### src/rtl/lut_search_pkg.sv
// Shared constants, FSM state type and table contents for the reverse-lookup search.
// The table is the single source of truth for both the ROM and anyone decoding results.
package lut_search_pkg;

  localparam int IDX_W       = 6;
  localparam int VAL_W       = 8;
  localparam int CNT_W       = 4;
  localparam int TABLE_DEPTH = 64;

  typedef enum logic [1:0] {
    IDLE = 2'd0,
    SCAN = 2'd1,
    DONE = 2'd2
  } state_t;

  // Entries past the populated range read as zero; the search bounds itself by NUM_ENTRIES.
  localparam logic [VAL_W-1:0] LUT_TABLE [TABLE_DEPTH] = '{
    0: 8'd3,   1: 8'd71,  2: 8'd18,  3: 8'd115,
    4: 8'd35,  5: 8'd31,  6: 8'd89,  7: 8'd31,
    8: 8'd17,  9: 8'd5,   10: 8'd8,  11: 8'd14,
    12: 8'd2,  13: 8'd5,
    default: 8'd0
  };

endpackage

### src/rtl/lut_table_rom.sv
// Combinational 64 x 8 constant table, addressed by the scan counter.
module lut_table_rom
  import lut_search_pkg::*;
(
  input  logic [IDX_W-1:0] addr,
  output logic [VAL_W-1:0] data
);

  assign data = LUT_TABLE[addr];

endmodule

### src/rtl/lut_reverse_search.sv
// Sequential reverse lookup: scans the table one entry per cycle for a registered key.
// Define LUT_SEARCH_COUNT_EN to scan the full table and report the number of matches.
module lut_reverse_search
  import lut_search_pkg::*;
#(
  parameter int NUM_ENTRIES = 14
) (
  input  logic             clk,
  input  logic             reset,
  input  logic             start,
  input  logic [VAL_W-1:0] key,
  output logic             busy,
  output logic             done,
  output logic             found,
  output logic [IDX_W-1:0] index
`ifdef LUT_SEARCH_COUNT_EN
  ,
  output logic [CNT_W-1:0] match_count
`endif
);

  state_t           state;
  state_t           state_nxt;
  logic [VAL_W-1:0] key_q;
  logic [IDX_W-1:0] scan_idx;
  logic [VAL_W-1:0] rom_data;
  logic             hit;
  logic             last_entry;
  logic             scan_end;

  lut_table_rom u_rom (
    .addr (scan_idx),
    .data (rom_data)
  );

  assign hit        = (state == SCAN) && (int'(scan_idx) < NUM_ENTRIES) && (rom_data == key_q);
  assign last_entry = (int'(scan_idx) == NUM_ENTRIES - 1);

`ifdef LUT_SEARCH_COUNT_EN
  assign scan_end = last_entry;
`else
  assign scan_end = last_entry || hit;
`endif

  assign busy = (state != IDLE);
  assign done = (state == DONE);

  always_ff @(posedge clk) begin
    if (reset) state <= IDLE;
    else       state <= state_nxt;
  end

  always_comb begin
    // NOTE: default first so every path assigns state_nxt and no latch is inferred.
    state_nxt = state;
    unique case (state)
      IDLE:    if (start) state_nxt = SCAN;
      SCAN:    if (scan_end) state_nxt = DONE;
      DONE:    state_nxt = IDLE;
      default: state_nxt = IDLE;
    endcase
  end

`ifdef LUT_SEARCH_COUNT_EN
  logic             hit_seen;
  logic [IDX_W-1:0] first_idx;
  logic [CNT_W-1:0] hit_cnt;
`endif

  // NOTE: non-blocking assignments so every register samples pre-edge values.
  always_ff @(posedge clk) begin
    if (reset) begin
      key_q       <= '0;
      scan_idx    <= '0;
      found       <= 1'b0;
      index       <= '0;
`ifdef LUT_SEARCH_COUNT_EN
      hit_seen    <= 1'b0;
      first_idx   <= '0;
      hit_cnt     <= '0;
      match_count <= '0;
`endif
    end else begin
      unique case (state)
        IDLE: begin
          if (start) begin
            key_q     <= key;
            scan_idx  <= '0;
`ifdef LUT_SEARCH_COUNT_EN
            hit_seen  <= 1'b0;
            first_idx <= '0;
            hit_cnt   <= '0;
`endif
          end
        end
        SCAN: begin
          scan_idx <= scan_idx + 1'b1;
`ifdef LUT_SEARCH_COUNT_EN
          if (hit) begin
            hit_cnt <= hit_cnt + 1'b1;
            if (!hit_seen) begin
              hit_seen  <= 1'b1;
              first_idx <= scan_idx;
            end
          end
          // The final entry's own hit is folded in here since the accumulators lag a cycle.
          if (scan_end) begin
            found       <= hit_seen || hit;
            index       <= hit_seen ? first_idx : (hit ? scan_idx : '0);
            match_count <= hit_cnt + CNT_W'(hit);
          end
`else
          if (scan_end) begin
            found <= hit;
            index <= hit ? scan_idx : '0;
          end
`endif
        end
        default: ;
      endcase
    end
  end

endmodule

### config.mk
export PLATFORM = ihp-sg13g2
export DESIGN_NAME = lut_reverse_search
export DESIGN_NICKNAME = d
export VERILOG_FILES = /design/src/rtl/lut_search_pkg.sv /design/src/rtl/lut_table_rom.sv /design/src/rtl/lut_reverse_search.sv
export SDC_FILE = /design/constraint.sdc
export NUM_CORES = 1
export LEC_CHECK = 0
export BUFFER_PORTS_ARGS = -buffer_cell sg13g2_buf_2
export CAP_MARGIN = 10
export CELL_PAD_IN_SITES_DETAIL_PLACEMENT = 1
export CELL_PAD_IN_SITES_GLOBAL_PLACEMENT = 1
export CORE_ASPECT_RATIO = 0.75
export CORE_MARGIN = 35
export CORE_UTILIZATION = 49
export CTS_CLUSTER_DIAMETER = 80
export DETAILED_ROUTE_END_ITERATION = 8
export PLACE_DENSITY_LB_ADDON = 0.1
export SLEW_MARGIN = 20
export SYNTH_ARGS = -nofsm -noshare
export SYNTH_HDL_FRONTEND = slang
export SYNTH_SLANG_ARGS = --single-unit
### constraint.sdc
create_clock -name clk -period 4 [get_ports clk]
set_input_delay 0.6 -clock clk [delete_from_list [all_inputs] [get_ports clk]]
set_output_delay 0.6 -clock clk [all_outputs]
set_load 0.02 [all_outputs]
# --- After elaboration in Yosys (flattened, before gate mapping) ---
# Memory sizes are Yosys's and may differ from the RTL's.
# Cells that the tools add are included.
# W data, S select, Z words.
op_classes:
  n_addsub: 1
  magnitude_cmp: 2
  n_eq_ne: 6
  mux: 8
  bitwise_logic: 1
  n_reduce_logical: 10
ops:
  columns: ["op", "count"]
  rows:
  - ["$mux W8", 2]
  - ["$mux W6", 2]
  - ["$pmux W6 S2", 1]
  - ["$eq A8 B8 Y1", 1]
  - ["$reduce_and A2 Y1", 4]
  - ["$ge A7 B7 Y1 const B", 1]
  - ["$not A6 Y7", 1]
  - ["$add A6 B1 Y6 const B", 1]
  - ["$eq A6 B5 Y1 const B", 1]
  - ["$lt A6 B4 Y1 const B", 1]
  - ["$mux W2", 2]
  - ["$ne A2 B2 Y1 const B", 2]
  - ["$pmux W2 S2", 1]
  - ["$reduce_bool A2 Y1", 2]
  - ["$eq A2 B1 Y1 const B", 1]
  - ["$eq A2 B2 Y1 const B", 1]
  - ["$logic_and A1 B1 Y1", 2]
  - ["$logic_not A2 Y1", 1]
  - ["$logic_or A1 B1 Y1", 1]
word_totals:
  regBits: 23
  mem_bits_ro: 512
  input_bits: 11
  output_inout_bits: 9
  memories: 1
mem_list:
  columns: ["name", "words", "word_bits", "rd", "rd_clocked_by_memory_dff", "wr", "line", "rtl"]
  rows:
  - ["(name not given)", 64, 8, 1, 0, 0, "lut_table_rom.sv:9", "assign data = LUT_TABLE[addr];"]

# --- Longest topological paths before layout ---
# Gate-level depths: netlist (run 1).
logic_depth:
  word_depth: 9
  ltp_mapped: 10
  ltp_nobuf: 7

# --- Hierarchy ---
# A second synthesis (run 1) with hierarchy kept.
unflattened:
  hier_cells: 157
  hier_area_um2: 2309.7
modules_own_cells:
  columns: ["mod", "n_inst", "cells_per_inst", "area_each_um2", "seq_area_each_um2"]
  rows:
  - ["lut_reverse_search", 1, 129, 2024.8, 1028.8]
  - ["lut_table_rom", 1, 28, 284.8, 0.0]

# --- Worst setup path before layout (run 1) ---
# No wires, ideal clock.
synth_path:
  path_kind: "reg-to-reg"
  startpoint: "reg scan_idx[4]"
  endpoint: "reg index[0]"
  setup_time_ns: 0.125
  t_arrival_ns: 1.146
  required_time_ns: 3.875
  path_slack_ns: 2.729
  stages_incl_launch_ff: 10
  period_less_slack_ns: 1.271
  path_cell_list: "dfrbpq_1 -> or2_1 -> buf_4 -> or4_1 -> nor3_2 -> nand4_1 -> a221oi_1 -> buf_4 -> or2_1 -> nand3_1"
synth_between:
  elab_chain_len: 8
  word_cells_on_any_way: 12
  cone_classes: "1 x order compare; 2 x eq/ne; 3 x mux; 1 x bitwise; 4 x reduce/logical; 1 x memory"
synth_rtl:
  columns: ["element", "line", "rtl"]
  rows:
  - ["start, declared", "lut_reverse_search.sv:25", "logic [IDX_W-1:0] scan_idx;"]
  - ["start signal, assigned", "lut_reverse_search.sv:97", "scan_idx <= scan_idx + 1'b1;"]
  - ["$not A6 Y7 (implied by the code)", "lut_table_rom.sv:9", null]
  - ["$mem_v2 Z64 W8", null, null]
  - ["$mux W8 (implied by the code) (2 in series)", "lut_table_rom.sv:9", null]
  - ["$eq A8 B8 Y1", "lut_reverse_search.sv:36", "assign hit = (state == SCAN) && (int'(scan_idx) < NUM_ENTRIES) && (rom_data == key_q);"]
  - ["$logic_and A1 B1 Y1", "lut_reverse_search.sv:36", null]
  - ["$logic_or A1 B1 Y1", "lut_reverse_search.sv:42", "assign scan_end = last_entry || hit;"]
  - ["$reduce_and A2 Y1 (no line)", null, null]
  - ["end signal, assigned", "lut_reverse_search.sv:115", "index <= hit ? scan_idx : '0;"]
  - ["end, declared", "lut_reverse_search.sv:15", "output logic [IDX_W-1:0] index"]
# Several ways; a longest one is shown, not always the timed one. The select of a mux whose other input is x is not followed.
# A chain may end at the register's enable or synchronous reset.

# --- Final worst setup path (run 1) ---
layout_path:
  startpoint: "reg scan_idx[0]"
  endpoint: "reg index[1]"
# Same word-level chain as after synthesis.

==> results of run 1 <==
## cell families after synthesis
group,Yosys count
flops,21
xor+xnor,3
other cells,2
simple gates,98
mux,1
buf+inv,26
compound gates,44
## metrics by stage
step | total power [µW] | instance area, µm² | utilization, % | setup WS, ps
floorplan | 329 | 2880 | - | 2730
global placement | 335 | 2890 | 55.7 | 2280
detailed placement | 337 | 2890 | 55.7 | 2120
CTS | 435 | 2980 | 57.4 | 2090
global route | 449 | 2980 | 57.4 | 1920
finish | 432 | 2980 | 57.4 | 2070
## synth_stat cells, types with 4 or more instances
| cell | n |
|---|---|
| nand2_1 | 31 |
| dfrbpq_1 | 21 |
| a21oi_1 | 20 |
| nor2_1 | 15 |
| inv_1 | 10 |
| nor2b_1 | 9 |
| or2_1 | 9 |
| a22oi_1 | 8 |
| nor3_1 | 8 |
| o21ai_1 | 8 |
| buf_8 | 7 |
| a21o_1 | 6 |
| nand3_1 | 6 |
| nand3b_1 | 6 |
| buf_1 | 4 |
| buf_4 | 4 |
| nand2b_1 | 4 |
## path summary, 6_finish.rpt
kind | end | depth (start not counted) | slack [ps]
hold / removal | key_q[7] | 2 | 310
setup reg to reg | index[1] | 10 | 2070
hold reg to reg | key_q[7] | 2 | 310
setup / recovery | index[1] | 10 | 2070
## flip-flops by register name (all words and copies together), names as in the netlist
| signal | count |
|---|---|
| found | 1 |
| key_q | 8 |
| scan_idx | 6 |
| index | 4 |
| state | 2 |
## placed cells by master (no fill, tap or decap), types with 9 or more instances in the layout
cell type | netlist | routed
inv_1 | 10 | 13
or2_1 | 9 | 9
buf_1 | 4 | 15
nor2b_1 | 9 | 9
dfrbpq_1 | 21 | 21
nand2_1 | 31 | 31
buf_2 | 0 | 17
tiehi | 1 | 21
nor2_1 | 15 | 15
a21oi_1 | 20 | 20
## critical path, delay by kind of cell (launching register included)
family | cells | cell delay, ps
AOI/OAI and AO/OA | 4 | 630
buffers and inverters | 3 | 600
and+or+nand+nor | 3 | 350
DFF | 1 | 260
## cell type report
| cell class | instances | area, µm² |
|---|---|---|
| Fill cell | 392 | 2220 |
| Multi-Input combinational cell | 146 | 1370 |
| Sequential cell | 21 | 1030 |
| Timing Repair Buffer | 32 | 263 |
| Tie cell | 23 | 167 |
| Clock buffer | 5 | 72.6 |
| Inverter | 11 | 61.7 |
| Clock inverter | 3 | 16.3 |
## routing by layer
metal	global-route usage (%)	routed length [µm]
Metal2	9.68	3230
Metal3	5.81	2480
Metal4	0	92
Metal5	0	0
## power breakdown
part,switching [µW],internal (µW)
clock network,49.7,48.3
logic,23.5,15.1
registers,4.64,291
==> run_results.csv, run 1 <==
group,metric,value,unit
status,status,"completed",
clocking,clockRootBuffer,"buf_4",
placed_design,gp_congestion,0.485,
detailed_routing,drcViolationCount,0,
setup_path,slowest_delay,260,ps
global_routing,grt_max_degree,9,
setup_path,cp_max_fo,8,
floorplanning,fp.dieArea,0.0210,mm²
global_routing,overflow,0,
clocking,clk_pin_slew_worst_paths,50,ps
clocking,cts_setup_buffers,0,
detailed_routing,viasPerCell,5.84,
sta,drv_fanout,0,
clocking,cts_buffer_depth,2,
detailed_routing,ant_nets,0,
setup_path,critical_path_required,4070,ps
final_layout,drive_gt1_share,10.8,%
final_layout,layout.nets,251,
sta,setup_viol,0,
floorplanning,taps,0,
worst_hold_path,hold_class,"register to register",
clocking,insertion_delay,190,ps
setup_path,worstReg2RegStart,"scan_idx[0]",
power,p_per_area,145,mW/mm²
power,peakVddDrop,1.76,mV
synthesis,ys_ff_latch,21,
floorplanning,die_width,156,µm
synthesis,synth_top_cell_by_area,"dfrbpq_1",
detailed_routing,wl,5.80,mm
synthesis,synth-compound-area-share,16.3,%
sta,fin_skew,5.18,ps
sta,fin_tns_setup,0,ps
synthesis,muxShareOfSynthArea,0.731,%
setup_path,arrival,2010,ps
final_layout,final-instance-count-excl-fill,241,
clocking,cts_buffers,5,
floorplanning,core_area,0.00520,mm²
sta,drv_slew,0,
setup_path,startpoint_type,"register",
placed_design,io_buffers,17,
placed_design,dp.cells,233,
synthesis,yosys_warnings,1,
floorplanning,row_count,16,
sta,grt_setup_unrepaired,"false",
sta,period_minus_slack,1930,ps
detailed_routing,vias,1407,
clocking,hold_buffers,0,
setup_path,crit_path_end_kind,"register",
global_routing,grt_first_pass_wirelength,9.10,mm
synthesis,ys_seq_area_share,37.7,%
sta,relSlewSlack,83.2,%
flow_run,max_cap_viol_count,0,
floorplanning,die_h,135,µm
detailed_routing,wl_per_cell,24.1,µm
synthesis,synth_comb_area_leader,"simple AND/OR/NAND/NOR gates",
synthesis,synthFlopType,"dfrbpq_1",
synthesis,synth-simple-area-share,31.6,%
floorplanning,initial_utilization,52.5,%
setup_path,crit_path_cell_trace,"buf_1, buf_1, a21o_1, a22oi_1, nor3_1, a22oi_1, a221oi_1, buf_1, nand3b_1, nand3_1",
clocking,cts_sinks,21,
sta,hold_violations,0,
clocking,post_cts_resized,0,
setup_path,cpMostUsedCell,"buf_1",
final_layout,antenna_cells,0,
global_routing,track_usage,3.77,%
setup_path,startpoint,"scan_idx[0]",
sta,max_slew.worst_pin.slew,421,ps
synthesis,syn_inst,195,
power,leakage,0.120,µW
global_routing,antenna_found_initial,0,
placed_design,dpl.hpwl,4.78,mm
setup_path,critPathKind,"register to register",
sta,fin_hold_ws,312,ps
floorplanning,ios,20,
synthesis,synth_area_leaders,"dfrbpq_1 38%, nand2_1 8.2%, a21oi_1 6.6%",
synthesis,yosysTopAreaCellShare,37.7,%
synthesis,post_synth_xor_area_fraction,1.60,%
synthesis,syn_avg_cell_area,14.0,µm²
synthesis,synth_cell_types,32,
worst_hold_path,min-delay-start,"key_q[7]",
sta,period_share,48.3,%
synthesis,synth_area,0.00273,mm²
clocking,cts.htree.levels,2,
global_routing,grt_pass1_vias,1469,
detailed_routing,drt-initial-drc-count,63,
sta,max_freq,0.517,GHz
clocking,cts_tree,"built",
final_layout,area_growth,9.24,%
setup_path,crit_path_top_delay_cell,"dfrbpq_1",
detailed_routing,firstDrtPassIters,4,
Note: power is estimated with default switching activity, not from simulation.
==> run 2: changes to the inputs <==
--- a/config.mk
+++ b/config.mk
@@ -11,7 +11,7 @@
 export CELL_PAD_IN_SITES_GLOBAL_PLACEMENT = 1
 export CORE_ASPECT_RATIO = 0.75
 export CORE_MARGIN = 35
-export CORE_UTILIZATION = 49
+export CORE_UTILIZATION = 45
 export CTS_CLUSTER_DIAMETER = 80
 export DETAILED_ROUTE_END_ITERATION = 8
 export PLACE_DENSITY_LB_ADDON = 0.1
==> constraint.sdc (replaced) <==
create_clock -name clk -period 2 [get_ports clk]
set_input_delay 0.3 -clock clk [delete_from_list [all_inputs] [get_ports clk]]
set_output_delay 0.3 -clock clk [all_outputs]
set_load 0.02 [all_outputs]
==> run 2 against run 1 <==
Global-route usage about the same. Critical endpoint is now index[0]. Highest routed layer unchanged. Fmax increased by 10%. First-iteration DRC count decreased by 14%. Setup slack got worse by 1800 ps. Hold slack got worse by 50 ps. Register-to-register slack got worse by 1800 ps. Critical path depth decreased by 1. Cell count unchanged. Utilization decreased by 5.6 points. Combinational power increased by 110%. Largest cell class unchanged. Clock skew increased by 1.9 ps. Sequential share of layout area decreased by 0.084 points.
==> run_results.csv, run 2 (synthesis gave the netlist of run 1 again) <==
group,metric,value,unit
clocking,insertion_delay,200,ps
final_layout,top_regs,"key_q x8, scan_idx x6, index x4",
power,peakVddDrop,4.46,mV
global_routing,grt_first_pass_wirelength,9.56,mm
final_layout,antenna_cells,0,
sta,period_share,87.5,%
final_layout,final-instance-count-excl-fill,241,
setup_path,crit_family,"compound AO/OA/AOI/OAI gates",
sta,setup_viol,0,
status,status,"completed",
floorplanning,initial_utilization,47.3,%
floorplanning,row_count,17,
sta,fin_tns_setup,0,ps
detailed_routing,drcViolationCount,0,
placed_design,dpl.hpwl,5.14,mm
placed_design,gp_congestion,0.485,
setup_path,worstRegToRegCells,9,
flow_run,max_cap_viol_count,0,
floorplanning,ios,20,
sta,period_minus_slack,1750,ps
clocking,clockRootBuffer,"buf_4",
setup_path,r2r_end,"index[0]",
sta,grt_setup_unrepaired,"false",
floorplanning,die_h,137,µm
sta,final.setup.worst_slack,250,ps
power,p_per_area,293,mW/mm²
clocking,clk_pin_slew_worst_paths,50,ps
detailed_routing,wl_per_cell,26.5,µm
global_routing,track_usage,3.80,%
final_layout,regMostFlops,"key_q",
setup_path,critical_path_required,2070,ps
final_layout,mostFrequentLayoutCells,"31 x nand2_1, 21 x dfrbpq_1, 21 x tiehi, 21 x buf_2, 20 x a21oi_1",
global_routing,overflow,0,
setup_path,reg2reg_slack,250,ps
final_layout,layout.nets,251,
sta,relSlewSlack,83.4,%
detailed_routing,ant_nets,0,
final_layout,largest_reg_flops,8,
clocking,hold_buffers,0,
placed_design,io_buffers,17,
floorplanning,taps,0,
floorplanning,die_width,160,µm
setup_path,crit_path_cell_trace,"buf_2, nand2_1, a21o_1, a21oi_1, a22oi_1, a221oi_1, buf_1, or2_1, nand3_1",
placed_design,dpl-instance-area,0.00290,mm²
setup_path,path_buf_inv,2,
setup_path,worstReg2RegStart,"scan_idx[1]",
setup_path,slowest_delay,300,ps
clocking,cts_setup_buffers,0,
detailed_routing,wl_metal2,3.51,mm
sta,max_freq,0.571,GHz
setup_path,crit_path_end_kind,"register",
clocking,cts_sinks,21,
final_layout,final_common_cell,"nand2_1",
worst_hold_path,worstHoldPathCells,2,
detailed_routing,vias,1443,
setup_path,arrival,1820,ps
detailed_routing,drt-initial-drc-count,54,
global_routing,grt_pass1_vias,1428,
clocking,post_cts_resized,0,
setup_path,critPathKind,"register to register",
clocking,cts_buffers,5,
sta,drv_slew,0,
detailed_routing,viasPerCell,5.99,
power,leakage,0.156,µW
detailed_routing,firstDrtPassIters,4,
worst_hold_path,min-delay-start,"reset",
final_layout,final_core_util,51.8,%
worst_hold_path,hold_class,"input port to register",
floorplanning,core_area,0.00577,mm²
clocking,cts_buffer_depth,2,
sta,fin_skew,7.06,ps
final_layout,drive_gt1_share,12.4,%
clocking,cts_tree,"built",
detailed_routing,metal3_length,2.61,mm
placed_design,place_ws,312,ps
clocking,cts.htree.levels,2,
final_layout,stdcell_area,0.00299,mm²
sta,max_slew.worst_pin.slew,416,ps
setup_path,crit_path_top_delay_cell,"dfrbpq_1",
global_routing,antenna_found_initial,0,
worst_hold_path,min_to,"scan_idx[0]",
setup_path,startpoint_type,"register",
placed_design,dp.cells,233,
setup_path,cp_max_fo,8,
floorplanning,fp.dieArea,0.0220,mm²
detailed_routing,metal4_length,249,µm
final_layout,area_growth,9.51,%
sta,hold_violations,0,
detailed_routing,wl,6.38,mm
sta,drv_fanout,0,
global_routing,grt_max_degree,9,
==> run 2: worst max path at each step <==
stage           startpoint       end  slack (ps)  cells after the start
2_1_floorplan  scan_idx[4]  index[1]         730                      9
3_3_place_gp   scan_idx[2]  index[1]         410                     10
3_5_place_dp   scan_idx[1]  index[0]         310                      9
4_1_cts        scan_idx[1]  index[0]         280                      9
5_1_grt        scan_idx[0]  index[0]         120                      9
6_report       scan_idx[1]  index[0]         250                      9
==> run 2: routing by layer <==
metal   global-route usage (%)  vias to the layer above  part of all wire, %
Metal5                       0                        -                    0
Metal4                       0                        0                  3.9
Metal3                    5.49                       50                   41
Metal2                    10.2                      655                   55
Metal1                       -                      738                    -
==> run 2: worst register-to-register path: cells and delay by family (launching register included) <==
family                 cells  stage delay (ps)
AND/OR/NAND/NOR            3              330
flip-flops                 1              300
buffers and inverters      2              390
AO/OA/AOI/OAI              4              600
==> run 2: through the flow <==
stage	hold WS [ps]	power, µW
floorplan	277	658
global placement	296	673
detailed placement	301	679
CTS	254	881
global route	256	907
finish	262	875
==> run 2: area by class of cell <==
type	instances	area (µm²)
clock buffers	5	72.6
multi-input cells	146	1370
tie cells	23	167
inverters	11	61.7
clock inverters	3	16.3
flip-flops and latches	21	1030
fillers	441	2780
repair buffers	32	270
==> run 2: report_power, final <==
part           switching, µW  total, µW  internal [µW]
Combinational           50.7       81.4           30.7
Clock                    105        202           96.8
Sequential              9.44        591            582
==> run 3: changes to the inputs <==
--- a/config.mk
+++ b/config.mk
@@ -6,7 +6,6 @@
 export NUM_CORES = 1
 export LEC_CHECK = 0
 export BUFFER_PORTS_ARGS = -buffer_cell sg13g2_buf_2
-export CAP_MARGIN = 10
 export CELL_PAD_IN_SITES_DETAIL_PLACEMENT = 1
 export CELL_PAD_IN_SITES_GLOBAL_PLACEMENT = 1
 export CORE_ASPECT_RATIO = 0.75
@@ -15,6 +14,7 @@
 export CTS_CLUSTER_DIAMETER = 80
 export DETAILED_ROUTE_END_ITERATION = 8
 export PLACE_DENSITY_LB_ADDON = 0.1
+export SETUP_SLACK_MARGIN = 0.4
 export SLEW_MARGIN = 20
 export SYNTH_ARGS = -nofsm -noshare
 export SYNTH_HDL_FRONTEND = slang
==> run 3 against run 2 <==
First-iteration DRC count is 11% higher. Register-to-register slack gained 200 ps. Clock-buffer cell count is the same. Critical path type unchanged.
==> run_results.csv, run 3 (synthesis gave the netlist of run 1 again) <==
group,metric,value,unit
floorplanning,die_width,160,µm
clocking,cts.htree.levels,2,
floorplanning,ios,20,
power,leakage,0.151,µW
detailed_routing,vias,1436,
sta,grt_setup_unrepaired,"false",
sta,relSlewSlack,83.3,%
sta,fin_tns_setup,0,ps
floorplanning,fp.dieArea,0.0220,mm²
setup_path,crit_path_end_kind,"register",
final_layout,mostFrequentLayoutCells,"30 x nand2_1, 21 x tiehi, 21 x buf_2",
setup_path,slowest_delay,200,ps
global_routing,grt_pass1_vias,1432,
global_routing,track_usage,3.82,%
placed_design,io_buffers,17,
detailed_routing,wl,6.48,mm
power,p_per_area,285,mW/mm²
floorplanning,initial_utilization,47.3,%
sta,fin_skew,6.14,ps
detailed_routing,wl_per_cell,26.4,µm
final_layout,layout.nets,255,
detailed_routing,firstDrtPassIters,4,
clocking,cts_buffer_depth,2,
sta,drv_fanout,0,
final_layout,drive_gt1_share,17.1,%
sta,max_slew.worst_pin.slew,418,ps
final_layout,antenna_cells,0,
final_layout,area_growth,12.8,%
placed_design,gp_congestion,0.485,
final_layout,top_regs,"key_q x8, scan_idx x6, index x4",
global_routing,antenna_found_initial,0,
clocking,cts_sinks,21,
final_layout,final-instance-count-excl-fill,245,
setup_path,arrival,1610,ps
final_layout,n_fill_cell,441,
power,peakVddDrop,4.57,mV
setup_path,startpoint_type,"register",
sta,drv_slew,0,
setup_path,critical_path_required,2070,ps
worst_hold_path,hold_class,"input port to register",
global_routing,grt_max_degree,9,
flow_run,max_cap_viol_count,0,
clocking,clk_pin_slew_worst_paths,50,ps
setup_path,crit_family,"buffers and inverters",
setup_path,critPathKind,"register to register",
placed_design,dp.cells,233,
global_routing,overflow,0,
detailed_routing,ant_nets,0,
floorplanning,taps,0,
final_layout,final_common_cell,"nand2_1",
floorplanning,row_count,17,
sta,setup_viol,0,
final_layout,regMostFlops,"key_q",
final_layout,final_core_util,53.4,%
status,status,"completed",
detailed_routing,drcViolationCount,0,
sta,fin_hold_ws,260,ps
global_routing,grt_first_pass_wirelength,9.60,mm
final_layout,largest_reg_flops,8,
clocking,cts_buffers,5,
clocking,clockRootBuffer,"buf_4",
detailed_routing,viasPerCell,5.86,
setup_path,crit_path_cell_trace,"buf_1, inv_2, a21oi_1, and3_1, o21ai_1, a221oi_1, buf_2, or2_1, nand3_1",
sta,hold_violations,0,
clocking,cts_tree,"built",
setup_path,cp_max_fo,8,
sta,max_freq,0.646,GHz
detailed_routing,drt-initial-drc-count,60,
floorplanning,core_area,0.00577,mm²
sta,period_minus_slack,1550,ps
floorplanning,die_h,137,µm
clocking,hold_buffers,0,
setup_path,crit_path_top_delay_cell,"dfrbpq_2",
clocking,insertion_delay,200,ps
placed_design,dpl.hpwl,5.14,mm
sta,period_share,77.4,%
setup_path,path_buf_inv,3,
-- run 3: changes by cell type in the layout (fill, tap and decap cells not counted), sizes merged --
cell / before / now
buf: 37 / 41
-- run 3: final timing paths --
check | start | endpoint | slack, ps | cells after the start
max | scan_idx[1] | index[0] | 450 | 9
min | reset | scan_idx[0] | 260 | 2
max reg2reg | scan_idx[1] | index[0] | 450 | 9
min reg2reg | found | found | 310 | 2
-- run 3: stage by stage --
step	power, µW	cell area [µm²]	setup WS, ps
5_1_grt	911	3080	391
2_1_floorplan	658	2880	729
3_5_place_dp	679	2900	312
4_1_cts	882	3000	409
3_3_place_gp	673	2900	414
6_report	879	3080	453
-- run 3: layer usage --
layer | vias up | GRT usage (%) | wire, µm
Metal1 | 748 | - | -
Metal4 | 0 | 0 | 206
Metal3 | 43 | 5.50 | 2600
Metal2 | 645 | 10.3 | 3670
Metal5 | - | 0 | 0
-- run 3: power breakdown --
part | switching, µW | internal, µW
sequential | 9.12 | 583
combinational | 52.3 | 32.5
clock | 105 | 96.7
-- run 3: final cells by class --
| class | instances | area, µm² | area share [%] |
|---|---|---|---|
| tie cells | 23 | 167 | 5.42 |
| repair buffers | 36 | 339 | 11.0 |
| clock buffers | 5 | 72.6 | 2.36 |
| clock inverters | 3 | 16.3 | 0.530 |
| multi-input cells | 146 | 1380 | 45.0 |
| inverters | 11 | 61.7 | 2.00 |
| flip-flops and latches | 21 | 1040 | 33.7 |
-- run 3: repair_timing --
| action | 4_1_cts | 5_1_grt |
|---|---|---|
| setup buffers | 1 | 3 |
| pin swaps | 0 | 6 |
| gates resized for setup | 3 | 14 |
| hold endpoints to repair | 0 | 0 |
| endpoints found under the setup margin | 5 | 7 |
